==> config.mk <==
export PLATFORM = ihp-sg13g2
export DESIGN_NAME = bus_cycle_seq
export DESIGN_NICKNAME = d
export VERILOG_FILES = /design/src/rtl/bus_cycle_seq.sv
export SDC_FILE = /design/constraint.sdc
export NUM_CORES = 1
export LEC_CHECK = 0
export BUFFER_PORTS_ARGS = -buffer_cell sg13g2_buf_2
export CORE_ASPECT_RATIO = 0.9
export CORE_MARGIN = 20
export CORE_UTILIZATION = 30
export DETAILED_ROUTE_END_ITERATION = 7
export GPL_ROUTABILITY_DRIVEN = 0
export PLACE_DENSITY_LB_ADDON = 0.08
export SYNTH_ARGS = -nofsm -noshare
export SYNTH_HDL_FRONTEND = slang
export SYNTH_SLANG_ARGS = --single-unit
==> constraint.sdc <==
create_clock -name CLK -period 1.6 [get_ports CLK]
set_clock_uncertainty 0.05 [all_clocks]
set_input_delay 0.32 -clock CLK [delete_from_list [all_inputs] [get_ports CLK]]
set_output_delay 0.32 -clock CLK [all_outputs]
set_load 0.005 [all_outputs]
==> src/rtl/bus_cycle_seq.sv <==
// bus_cycle_seq: sm83 M-cycle bus sequencer (T1..T4, TW wait stretch).
// Ports: CLK/RESET; req_rd/req_wr/req_addr/wdata request side;
//   WAIT, Test1, DL bus inputs; A/RD/WR/DataOut/DV to the data mux;
//   rdata, ready, done, err to the decoder.
// Option: BUS_SEQ_PIPELINE_EN lets a request be accepted in T4.
module bus_cycle_seq #(
  parameter int          ADDR_W    = 16,
  parameter logic [7:0]  IDLE_DATA = 8'hFF
) (
  input  logic              CLK,
  input  logic              RESET,
  input  logic              req_rd,
  input  logic              req_wr,
  input  logic [ADDR_W-1:0] req_addr,
  input  logic [7:0]        wdata,
  input  logic              WAIT,
  input  logic              Test1,
  input  logic [7:0]        DL,
  output logic [ADDR_W-1:0] A,
  output logic              RD,
  output logic              WR,
  output logic              DataOut,
  output logic [7:0]        DV,
  output logic [7:0]        rdata,
  output logic              ready,
  output logic              done,
  output logic              err
);

  typedef enum logic [2:0] {
    S_IDLE,
    S_T1,
    S_T2,
    S_TW,
    S_T3,
    S_T4
  } state_t;

  state_t              state_q, state_d;
  logic                op_q, op_d;
  logic [ADDR_W-1:0]   addr_q, addr_d;
  logic [7:0]          dv_q, dv_d;
  logic [7:0]          rdata_q, rdata_d;
  logic                rd_q, rd_d;
  logic                wr_q, wr_d;
  logic                dout_q, dout_d;
  logic                done_q, done_d;
  logic                err_q, err_d;
  logic                acc_ok, acc_bad;
  logic                strobe_st;

`ifdef BUS_SEQ_PIPELINE_EN
  assign ready = (state_q == S_IDLE) || (state_q == S_T4);
`else
  assign ready = (state_q == S_IDLE);
`endif

  assign acc_ok  = ready & (req_rd ^ req_wr);
  assign acc_bad = ready & req_rd & req_wr;

  always_comb begin
    state_d = state_q;
    op_d    = op_q;
    addr_d  = addr_q;
    dv_d    = dv_q;
    rdata_d = rdata_q;
    err_d   = 1'b0;

    unique case (state_q)
      S_IDLE: state_d = S_IDLE;
      S_T1:   state_d = S_T2;
      S_T2:   state_d = WAIT ? S_TW : S_T3;
      S_TW:   state_d = WAIT ? S_TW : S_T3;
      S_T3: begin
        state_d = S_T4;
        // Bus disabled: the precharged value is what a read sees.
        if (!op_q)
          rdata_d = Test1 ? IDLE_DATA : DL;
      end
      S_T4:   state_d = S_IDLE;
      default: state_d = S_IDLE;
    endcase

    if (acc_ok) begin
      state_d = S_T1;
      addr_d  = req_addr;
      op_d    = req_wr;
      if (req_wr)
        dv_d = wdata;
    end else if (acc_bad) begin
      state_d = S_IDLE;
      err_d   = 1'b1;
    end

    // Strobes are decoded from the next state so they flip on edges only.
    strobe_st = (state_d == S_T2) || (state_d == S_TW) ||
                (state_d == S_T3);
    rd_d   = !op_d && (strobe_st || (state_d == S_T1));
    wr_d   = op_d && strobe_st;
    dout_d = op_d && strobe_st;
    done_d = (state_d == S_T4);
  end

  always_ff @(posedge CLK or posedge RESET) begin
    if (RESET) begin
      state_q <= S_IDLE;
      op_q    <= 1'b0;
      addr_q  <= '0;
      dv_q    <= '0;
      rdata_q <= IDLE_DATA;
      rd_q    <= 1'b0;
      wr_q    <= 1'b0;
      dout_q  <= 1'b0;
      done_q  <= 1'b0;
      err_q   <= 1'b0;
    end else begin
      state_q <= state_d;
      op_q    <= op_d;
      addr_q  <= addr_d;
      dv_q    <= dv_d;
      rdata_q <= rdata_d;
      rd_q    <= rd_d;
      wr_q    <= wr_d;
      dout_q  <= dout_d;
      done_q  <= done_d;
      err_q   <= err_d;
    end
  end

  // Test1 masks the strobes without touching sequencing.
  assign RD      = rd_q & ~Test1;
  assign WR      = wr_q & ~Test1;
  assign DataOut = dout_q;
  assign A       = addr_q;
  assign DV      = dv_q;
  assign rdata   = rdata_q;
  assign done    = done_q;
  assign err     = err_q;

endmodule

==> results of run 1 <==
-- synth_stat cells --
master | number | area share
a21o_1 | 1 | 0.0043
or2_1 | 1 | 0.0031
nand2_1 | 2 | 0.0049
and2_1 | 1 | 0.0031
buf_1 | 1 | 0.0024
buf_2 | 1 | 0.0031
nand3_1 | 2 | 0.0061
nand2b_1 | 2 | 0.0061
inv_1 | 11 | 0.020
nor2_1 | 9 | 0.022
nor3_1 | 1 | 0.0031
o21ai_1 | 2 | 0.0061
and3_1 | 1 | 0.0043
buf_16 | 1 | 0.015
a21oi_1 | 1 | 0.0031
dfrbpq_1 | 40 | 0.66
nor2b_1 | 5 | 0.015
mux2_1 | 33 | 0.20
buf_4 | 2 | 0.0098
nor3_2 | 1 | 0.0055
-- flip-flops by register name (all words and copies together), names as in the netlist --
name / cells
err: 1
DataOut: 1
A: 16
done: 1
rd_q: 1
rdata: 8
DV: 8
state_q: 3
op_q: 1
-- metrics by stage --
stage / total power, uW / area (um^2) / std cells
detailed placement: 3110 / 3650 / 201
global placement: 3080 / 3650 / 201
CTS: 3540 / 3780 / 210
finish: 3480 / 3780 / 210
global route: 3680 / 3780 / 210
floorplan: 2660 / 2970 / 118
-- worst paths after layout --
check,start,endpoint,slack [ns],cells after the start
worst max-delay path,state_q[2],A[3],0.46,4
worst min-delay path,req_rd,err,0.22,2
worst max register to register,state_q[2],A[3],0.46,4
worst min register to register,op_q,op_q,0.26,1
max in group asynchronous,RESET,DV[4],0.79,3
min in group asynchronous,RESET,rdata[2],0.42,2
-- cells by family (layout without fill, tap and decap cells) --
logic type	count (synthesis)	count (layout)	synth area share
compound gates	4	4	0.0135
buf+inv	16	108	0.0508
flops	40	40	0.661
mux	33	33	0.202
simple gates	25	25	0.0734
-- routing by layer --
metal | vias up | routed length (um) | GRT usage
Metal1 | 606 | - | -
Metal2 | 473 | 3270 | 0.116
Metal3 | 2 | 2920 | 0.0745
Metal4 | 0 | 2 | 0
Metal5 | - | 0 | 0
-- power breakdown --
part	switching [uW]	total, uW	internal [uW]
clock	216	422	206
sequential	156	2150	1990
combinational	332	910	578
-- area by class of cell --
cell class              instances  area (um^2)  area share
clock buffers                   9          131      0.0345
inverters                      11         59.9      0.0158
multi-input cells              62          856       0.226
flip-flops and latches         40         1960       0.518
repair buffers                 88          775       0.205
==> out/qor.csv, run 1 <==
metric,value,unit
final_common_cell,buf_2,
finalNetCount,250,
hold_path_class,input port to register,
maxSlewViolCount,0,
drt_iter0_markers,26,
grt_pass1_wl,9.22,mm
cpPeakStageDelay,0.25,ns
final_util,0.398,
ctsResizeCount,0,
ant_nets,0,
grt_usage,0.0462,
layout-drive-gt1-share,0.405,
drt-pass1-iter-count,3,
syn_inst,118,
n_antenna_cell,0,
critPathSlowestCell,dfrbpq_1,
endpoint_kind,register,
drv_cap,0,
drcViolationCount,0,
routed_via_density,5.15,
status,"finished, final reports clean",
via_count,1081,
synth_nets,156,
grt_max_degree,9,
htreeDepth,3,
crit_arrival,1.20,ns
wl,6.19,mm
layout_common_cells,"buf_2, dfrbpq_1, mux2_1, buf_1, inv_1",
hold_ws,0.219,ns
clk_pin_slew,0.04,ns
cp_top_family,flip-flops,
worst_setup_path_start_kind,register,
syn_area,2970,um^2
clock_latency,0.22,ns
fanout_violations,0,
io_pins,76,
ir_drop,5.50,mV
nWellTaps,0,
period_minus_slack,1.14,ns
grt_pass1_vias,1297,
io_buffers,75,
cts_tree,built,
setup_tns,0,ns
synth_cell_types,20,
hold_violations,0,
p_leak,0.380,uW
avgSynthCellArea,25.1,um^2
antenna_found_initial,0,
cts_setup_buffers,0,
synth-seq-cells,40,
die_area,19500,um^2
start_util,0.312,
worst_pin_slew,0.257,ns
core,9490,um^2
fill_cells,586,
dpl_worst_slack,0.213,ns
syn2layout_area_growth,27.5,%
rows,24,
detail_route.wl_per_cell,29.5,um
dp_hpwl,5.06,mm
cts_hold_buffers,0,
numCtsBuffers,9,
setup_violations,0,
crit_buf_inv,1,
overflow,0,
rsz0062_at_grt,false,
root_buffer,buf_4,
post-route-worst-setup-slack,0.455,ns
cellPowerDensity,921,nW/um^2
yosys_warnings,1,
ctsLongestPathBuffers,2,
cts.sinks,40,
crit_fanout,8,
fmax,874,MHz
cp_cell_sequence,nor3_2 > o21ai_1 > buf_1 > mux2_1,
worst_ep_required_time,1.66,ns
ys_seq_area_frac,0.661,
finalCritPeriodShare,0.715,
path_class,register to register,
slew_headroom,0.897,
die_height,134,um
dieWidth,145,um
Power figures use the tool's default switching activity.
==> run 2, diff against run 1 <==
- clock period: 1.6 -> 0.9 ns (I/O delays scaled with it)
==> out/qor.csv, run 2 (same netlist as run 1, synthesis figures left out) <==
metric,value,unit,change
dpl-instance-area,3830,um^2,+4.8%
post_layout_nonfiller_instances,227,,+8.1%
cts.sinks,40,,unchanged
drt_iter0_markers,57,,+120%
reg2reg_slack,-0.07,ns,-0.53 ns
crit_fanout,8,,unchanged
clk_pin_slew,0.04,ns,about the same
rows,24,,unchanged
r2r_cells,5,,+1
cts_hold_buffers,0,,unchanged
finalCritPeriodShare,1.08,,+0.365
status,"finished, violations left",,
ctsLongestPathBuffers,2,,unchanged
grt_usage,0.0464,,+0.000208
wl,6.12,mm,-1.2%
setup_violations,30,,+30
cp_top_family,simple AND/OR/NAND/NOR gates,,
crit_buf_inv,2,,+1
r2r_start,state_q[2],,
critPathSlowestCell,dfrbpq_2,,
detail_route.wl_per_cell,27.0,um,-8.6%
power_switching,1320,uW,+87%
overflow,0,,unchanged
dr_wl_metal3,2.61,mm,-11%
drcViolationCount,0,,unchanged
place_inst,207,,+3.0%
ant_nets,0,,unchanged
cts_tree,built,,
rsz0062_at_grt,true,,
ir_drop,7.94,mV,+44%
maxSlewViolCount,0,,unchanged
clock_latency,0.23,ns,about the same
fanout_violations,0,,unchanged
hold_path_class,input port to register,,
cp_cell_sequence,nor3_2 > buf_1 > and2_2 > buf_8 > mux2_1,,
grt_max_degree,9,,unchanged
swShare,0.200,,-0.00217
root_buffer,buf_4,,
syn2layout_area_growth,37.1,%,
worst_setup_path_start_kind,register,,
n_antenna_cell,0,,unchanged
grt_pass1_wl,9.37,mm,+1.7%
io_pins,76,,unchanged
core,9490,um^2,unchanged
routed_via_density,5.01,,-2.7%
drt-pass1-iter-count,4,,+1
path_class,register to register,,
layout-drive-gt1-share,0.436,,+0.0314
start_util,0.312,,unchanged
worst_ep_required_time,0.96,ns,-0.70 ns
grt_pass1_vias,1332,,+2.7%
cellPowerDensity,1620,nW/um^2,+76%
drv_cap,0,,unchanged
holdPathStages,2,,unchanged
hold_end,err,,
via_count,1137,,+5.2%
pwr-share-clk,0.129,,+0.008
reg2reg_to,DV[4],,
min_from,req_rd,,
period_minus_slack,0.972,ns,-0.173 ns
slew_headroom,0.912,,+0.0141
hold_violations,0,,unchanged
endpoint_kind,register,,
htreeDepth,3,,unchanged
fill_cells,577,,-1.5%
largest_reg_flops,16,,unchanged
layout_common_cells,"buf_2, dfrbpq_1, mux2_1, buf_1",,
final_common_cell,buf_2,,
cpPeakStageDelay,0.19,ns,-0.06 ns
nWellTaps,0,,unchanged
violations,negative setup slack,,
routed-wl-metal4,20,um,+900%
die_height,134,um,unchanged
routed.top_layer,Metal4,,
io_buffers,75,,unchanged
dieWidth,145,um,unchanged
post-route-cell-area,4070,um^2,+7.5%
worst_pin_slew,0.222,ns,-0.0353 ns
finalNetCount,260,,+4.0%
internal_power,5260,uW,+89%
numCtsBuffers,9,,unchanged
pwr-share-comb,0.293,,+0.032
antenna_found_initial,0,,unchanged
post-route-worst-setup-slack,-0.0721,ns,-0.527 ns
crit_arrival,1.03,ns,-0.17 ns
seqPwrFrac,0.577,,-0.040
worstSetupStartpoint,state_q[2],,
die_area,19500,um^2,unchanged
p_leak,0.366,uW,-3.5%
wl_metal2,3.49,mm,+6.8%
fmax,1030,MHz,+18%
dp_hpwl,4.99,mm,-1.5%
## run 2: cell count changes in the layout (fill, tap and decap cells not counted), sizes merged
cell,before,now
buf,97,114
## run 2: through the flow
step / hold slack, ns / utilization / setup WS, ns / TNS, ns / power, uW
global route: 0.0596 / 0.428 / -0.140 / -3.40 / 6940
detailed placement: 0.251 / 0.403 / -0.124 / -2.21 / 5720
CTS: 0.0674 / 0.425 / -0.0814 / -0.949 / 6620
global placement: 0.250 / 0.403 / -0.102 / -2.00 / 5670
finish: 0.0806 / 0.428 / -0.0721 / -1.32 / 6580
floorplan: 0.220 / - / 0.00917 / 0 / 4740
## run 2: layout make-up
type | instances | area [um^2] | area share
clock buffer | 16 | 181 | 0.0446
inverter | 11 | 61.7 | 0.0152
multi-input combinational | 62 | 858 | 0.211
sequential | 40 | 1960 | 0.482
timing repair buffer | 98 | 1000 | 0.247
## run 2: routing by layer
layer,vias to the layer above,GRT usage
Metal4,0,0
Metal2,497,0.120
Metal1,633,-
Metal3,7,0.0720
Metal5,-,0
## run 2: worst reg2reg max path, stage by stage (launching register included)
cell	delay, ns
dfrbpq_2	0.19
nor3_2	0.14
buf_1	0.10
and2_2	0.12
buf_8	0.10
mux2_1	0.16
## run 2: timing repair
action,in CTS,in global routing
resized for setup,1,4
setup buffers,4,2
setup endpoints to repair,28,36
pin swaps,1,3
## run 2: worst max-delay path by stage
stage,endpoint,slack [ns],cells after the start
2_1_floorplan,A[0],0.009,5
3_3_place_gp,A[5],-0.10,6
3_5_place_dp,A[2],-0.12,6
4_1_cts,ready,-0.08,3
5_1_grt,ready,-0.14,3
6_report,DV[4],-0.07,5
## run 2: power groups by stage
stage               combinational (uW)  sequential [uW]  clock [uW]
finish                            1930             3800         850
global route                      2120             3870         946
CTS                               1920             3820         885
detailed placement                1870             3840           0
global placement                  1840             3820           0
floorplan                          929             3810           0
==> run 3, diff against run 2 <==
- PLACE_DENSITY: not set -> 0.56
- PLACE_DENSITY_LB_ADDON: 0.08 -> not set
==> out/qor.csv, run 3 (same netlist as run 1, synthesis figures left out) <==
metric,value,unit,change
finalCritPeriodShare,1.06,,-0.0177
layout_common_cells,"buf_2, dfrbpq_1, mux2_1, buf_1, buf_4",,
largest_reg_flops,16,,unchanged
seqPwrFrac,0.593,,+0.016
via_count,1096,,-3.6%
ctsLongestPathBuffers,2,,unchanged
ant_nets,0,,unchanged
root_buffer,buf_4,,
overflow,0,,unchanged
swShare,0.198,,-0.00195
grt_pass1_wl,8.82,mm,-5.9%
final_common_cell,buf_2,,
drv_cap,0,,unchanged
place_inst,207,,unchanged
endpoint_kind,output port,,
nWellTaps,0,,unchanged
drt_iter0_markers,17,,-70%
syn2layout_area_growth,33.4,%,
grt_max_degree,9,,unchanged
io_buffers,75,,unchanged
worst_pin_slew,0.214,ns,-0.00740 ns
clock_latency,0.22,ns,about the same
worst_setup_path_start_kind,register,,
period_minus_slack,0.956,ns,-0.0159 ns
io_pins,76,,unchanged
p_leak,0.370,uW,+1.1%
internal_power,5140,uW,-2.2%
pwr-share-comb,0.274,,-0.019
drcViolationCount,0,,unchanged
post_layout_nonfiller_instances,227,,unchanged
power_switching,1270,uW,-3.4%
fanout_violations,0,,unchanged
hold_path_class,input port to register,,
cts.sinks,40,,unchanged
die_height,134,um,unchanged
drt-pass1-iter-count,4,,unchanged
pwr-share-clk,0.133,,+0.004
violations,negative setup slack,,
core,9490,um^2,unchanged
detail_route.wl_per_cell,26.0,um,-3.7%
grt_usage,0.0439,,-0.00254
layout-drive-gt1-share,0.427,,-0.00881
dieWidth,145,um,unchanged
final_util,0.417,,-0.0115
antenna_found_initial,0,,unchanged
rsz0062_at_grt,true,,
ir_drop,13.1,mV,+65%
cts_hold_buffers,0,,unchanged
wl,5.89,mm,-3.7%
cellPowerDensity,1620,nW/um^2,+0.21%
grt_pass1_vias,1277,,-4.1%
numCtsBuffers,9,,unchanged
slew_headroom,0.915,,+0.00295
clk_pin_slew,0.04,ns,about the same
post-route-worst-setup-slack,-0.0562,ns,+0.0159 ns
finalNetCount,260,,unchanged
crit_arrival,0.73,ns,-0.30 ns
path_class,register to output port,,
hold_violations,0,,unchanged
setup_violations,11,,-63%
dp_hpwl,4.77,mm,-4.5%
cts_tree,built,,
die_area,19500,um^2,unchanged
status,"finished, violations left",,
rows,24,,unchanged
fmax,1050,MHz,+1.7%
htreeDepth,3,,unchanged
crit_fanout,3,,-5
maxSlewViolCount,0,,unchanged
n_antenna_cell,0,,unchanged
start_util,0.312,,unchanged
routed_via_density,4.83,,-3.6%
worst_ep_required_time,0.67,ns,-0.29 ns
## run 3: layout make-up
type / instances / area (um^2)
multi-input cells: 62 / 858
inverters: 11 / 61.7
fillers: 579 / 5540
repair buffers: 98 / 891
clock buffers: 16 / 181
flip-flops and latches: 40 / 1970
## run 3: per-stage QoR
stage	TNS, ns	instance area [um^2]	hold WS [ns]	power (uW)	worst slack (ns)
2_1_floorplan	0	2980	0.220	4740	0.00917
3_3_place_gp	-2.66	3730	0.255	5580	-0.130
3_5_place_dp	-2.54	3730	0.255	5590	-0.130
4_1_cts	-0.150	3930	0.0719	6480	-0.0713
5_1_grt	-1.85	3960	0.0606	6770	-0.104
6_report	-0.352	3960	0.0844	6420	-0.0562
## run 3: metal layers
| layer | global-route usage | wire length, um |
|---|---|---|
| Metal4 | 0 | 8 |
| Metal5 | 0 | 0 |
| Metal2 | 0.106 | 3110 |
| Metal3 | 0.0736 | 2770 |
## run 3: worst max-delay path: stages (launching register included)
cell and delay [ns]:
dfrbpq_2 0.19, nor3_2 0.14, buf_1 0.11, buf_2 0.08
## run 3: worst paths after layout
kind                       startpoint       to  slack, ns  cells past startpoint
max reg2reg                state_q[1]    DV[4]      -0.04                      5
min in group asynchronous       RESET     A[1]       0.17                      2
min reg2reg                      op_q  DataOut       0.27                      2
max                        state_q[1]    ready      -0.06                      3
min                            req_rd      err       0.08                      2
max in group asynchronous       RESET     A[4]       0.35                      3
## run 3: timing repair
item / 4_1_cts / 5_1_grt
pin swaps: 1 / 2
gates resized for setup: 2 / 3
setup endpoints to repair: 23 / 34
setup buffers: 2 / 2
## run 3: power by group through the flow
stage	clock, uW	combinational (uW)	sequential, uW
2_1_floorplan	0	929	3810
3_3_place_gp	0	1740	3840
3_5_place_dp	0	1760	3830
4_1_cts	883	1780	3820
5_1_grt	957	1940	3880
6_report	856	1760	3800
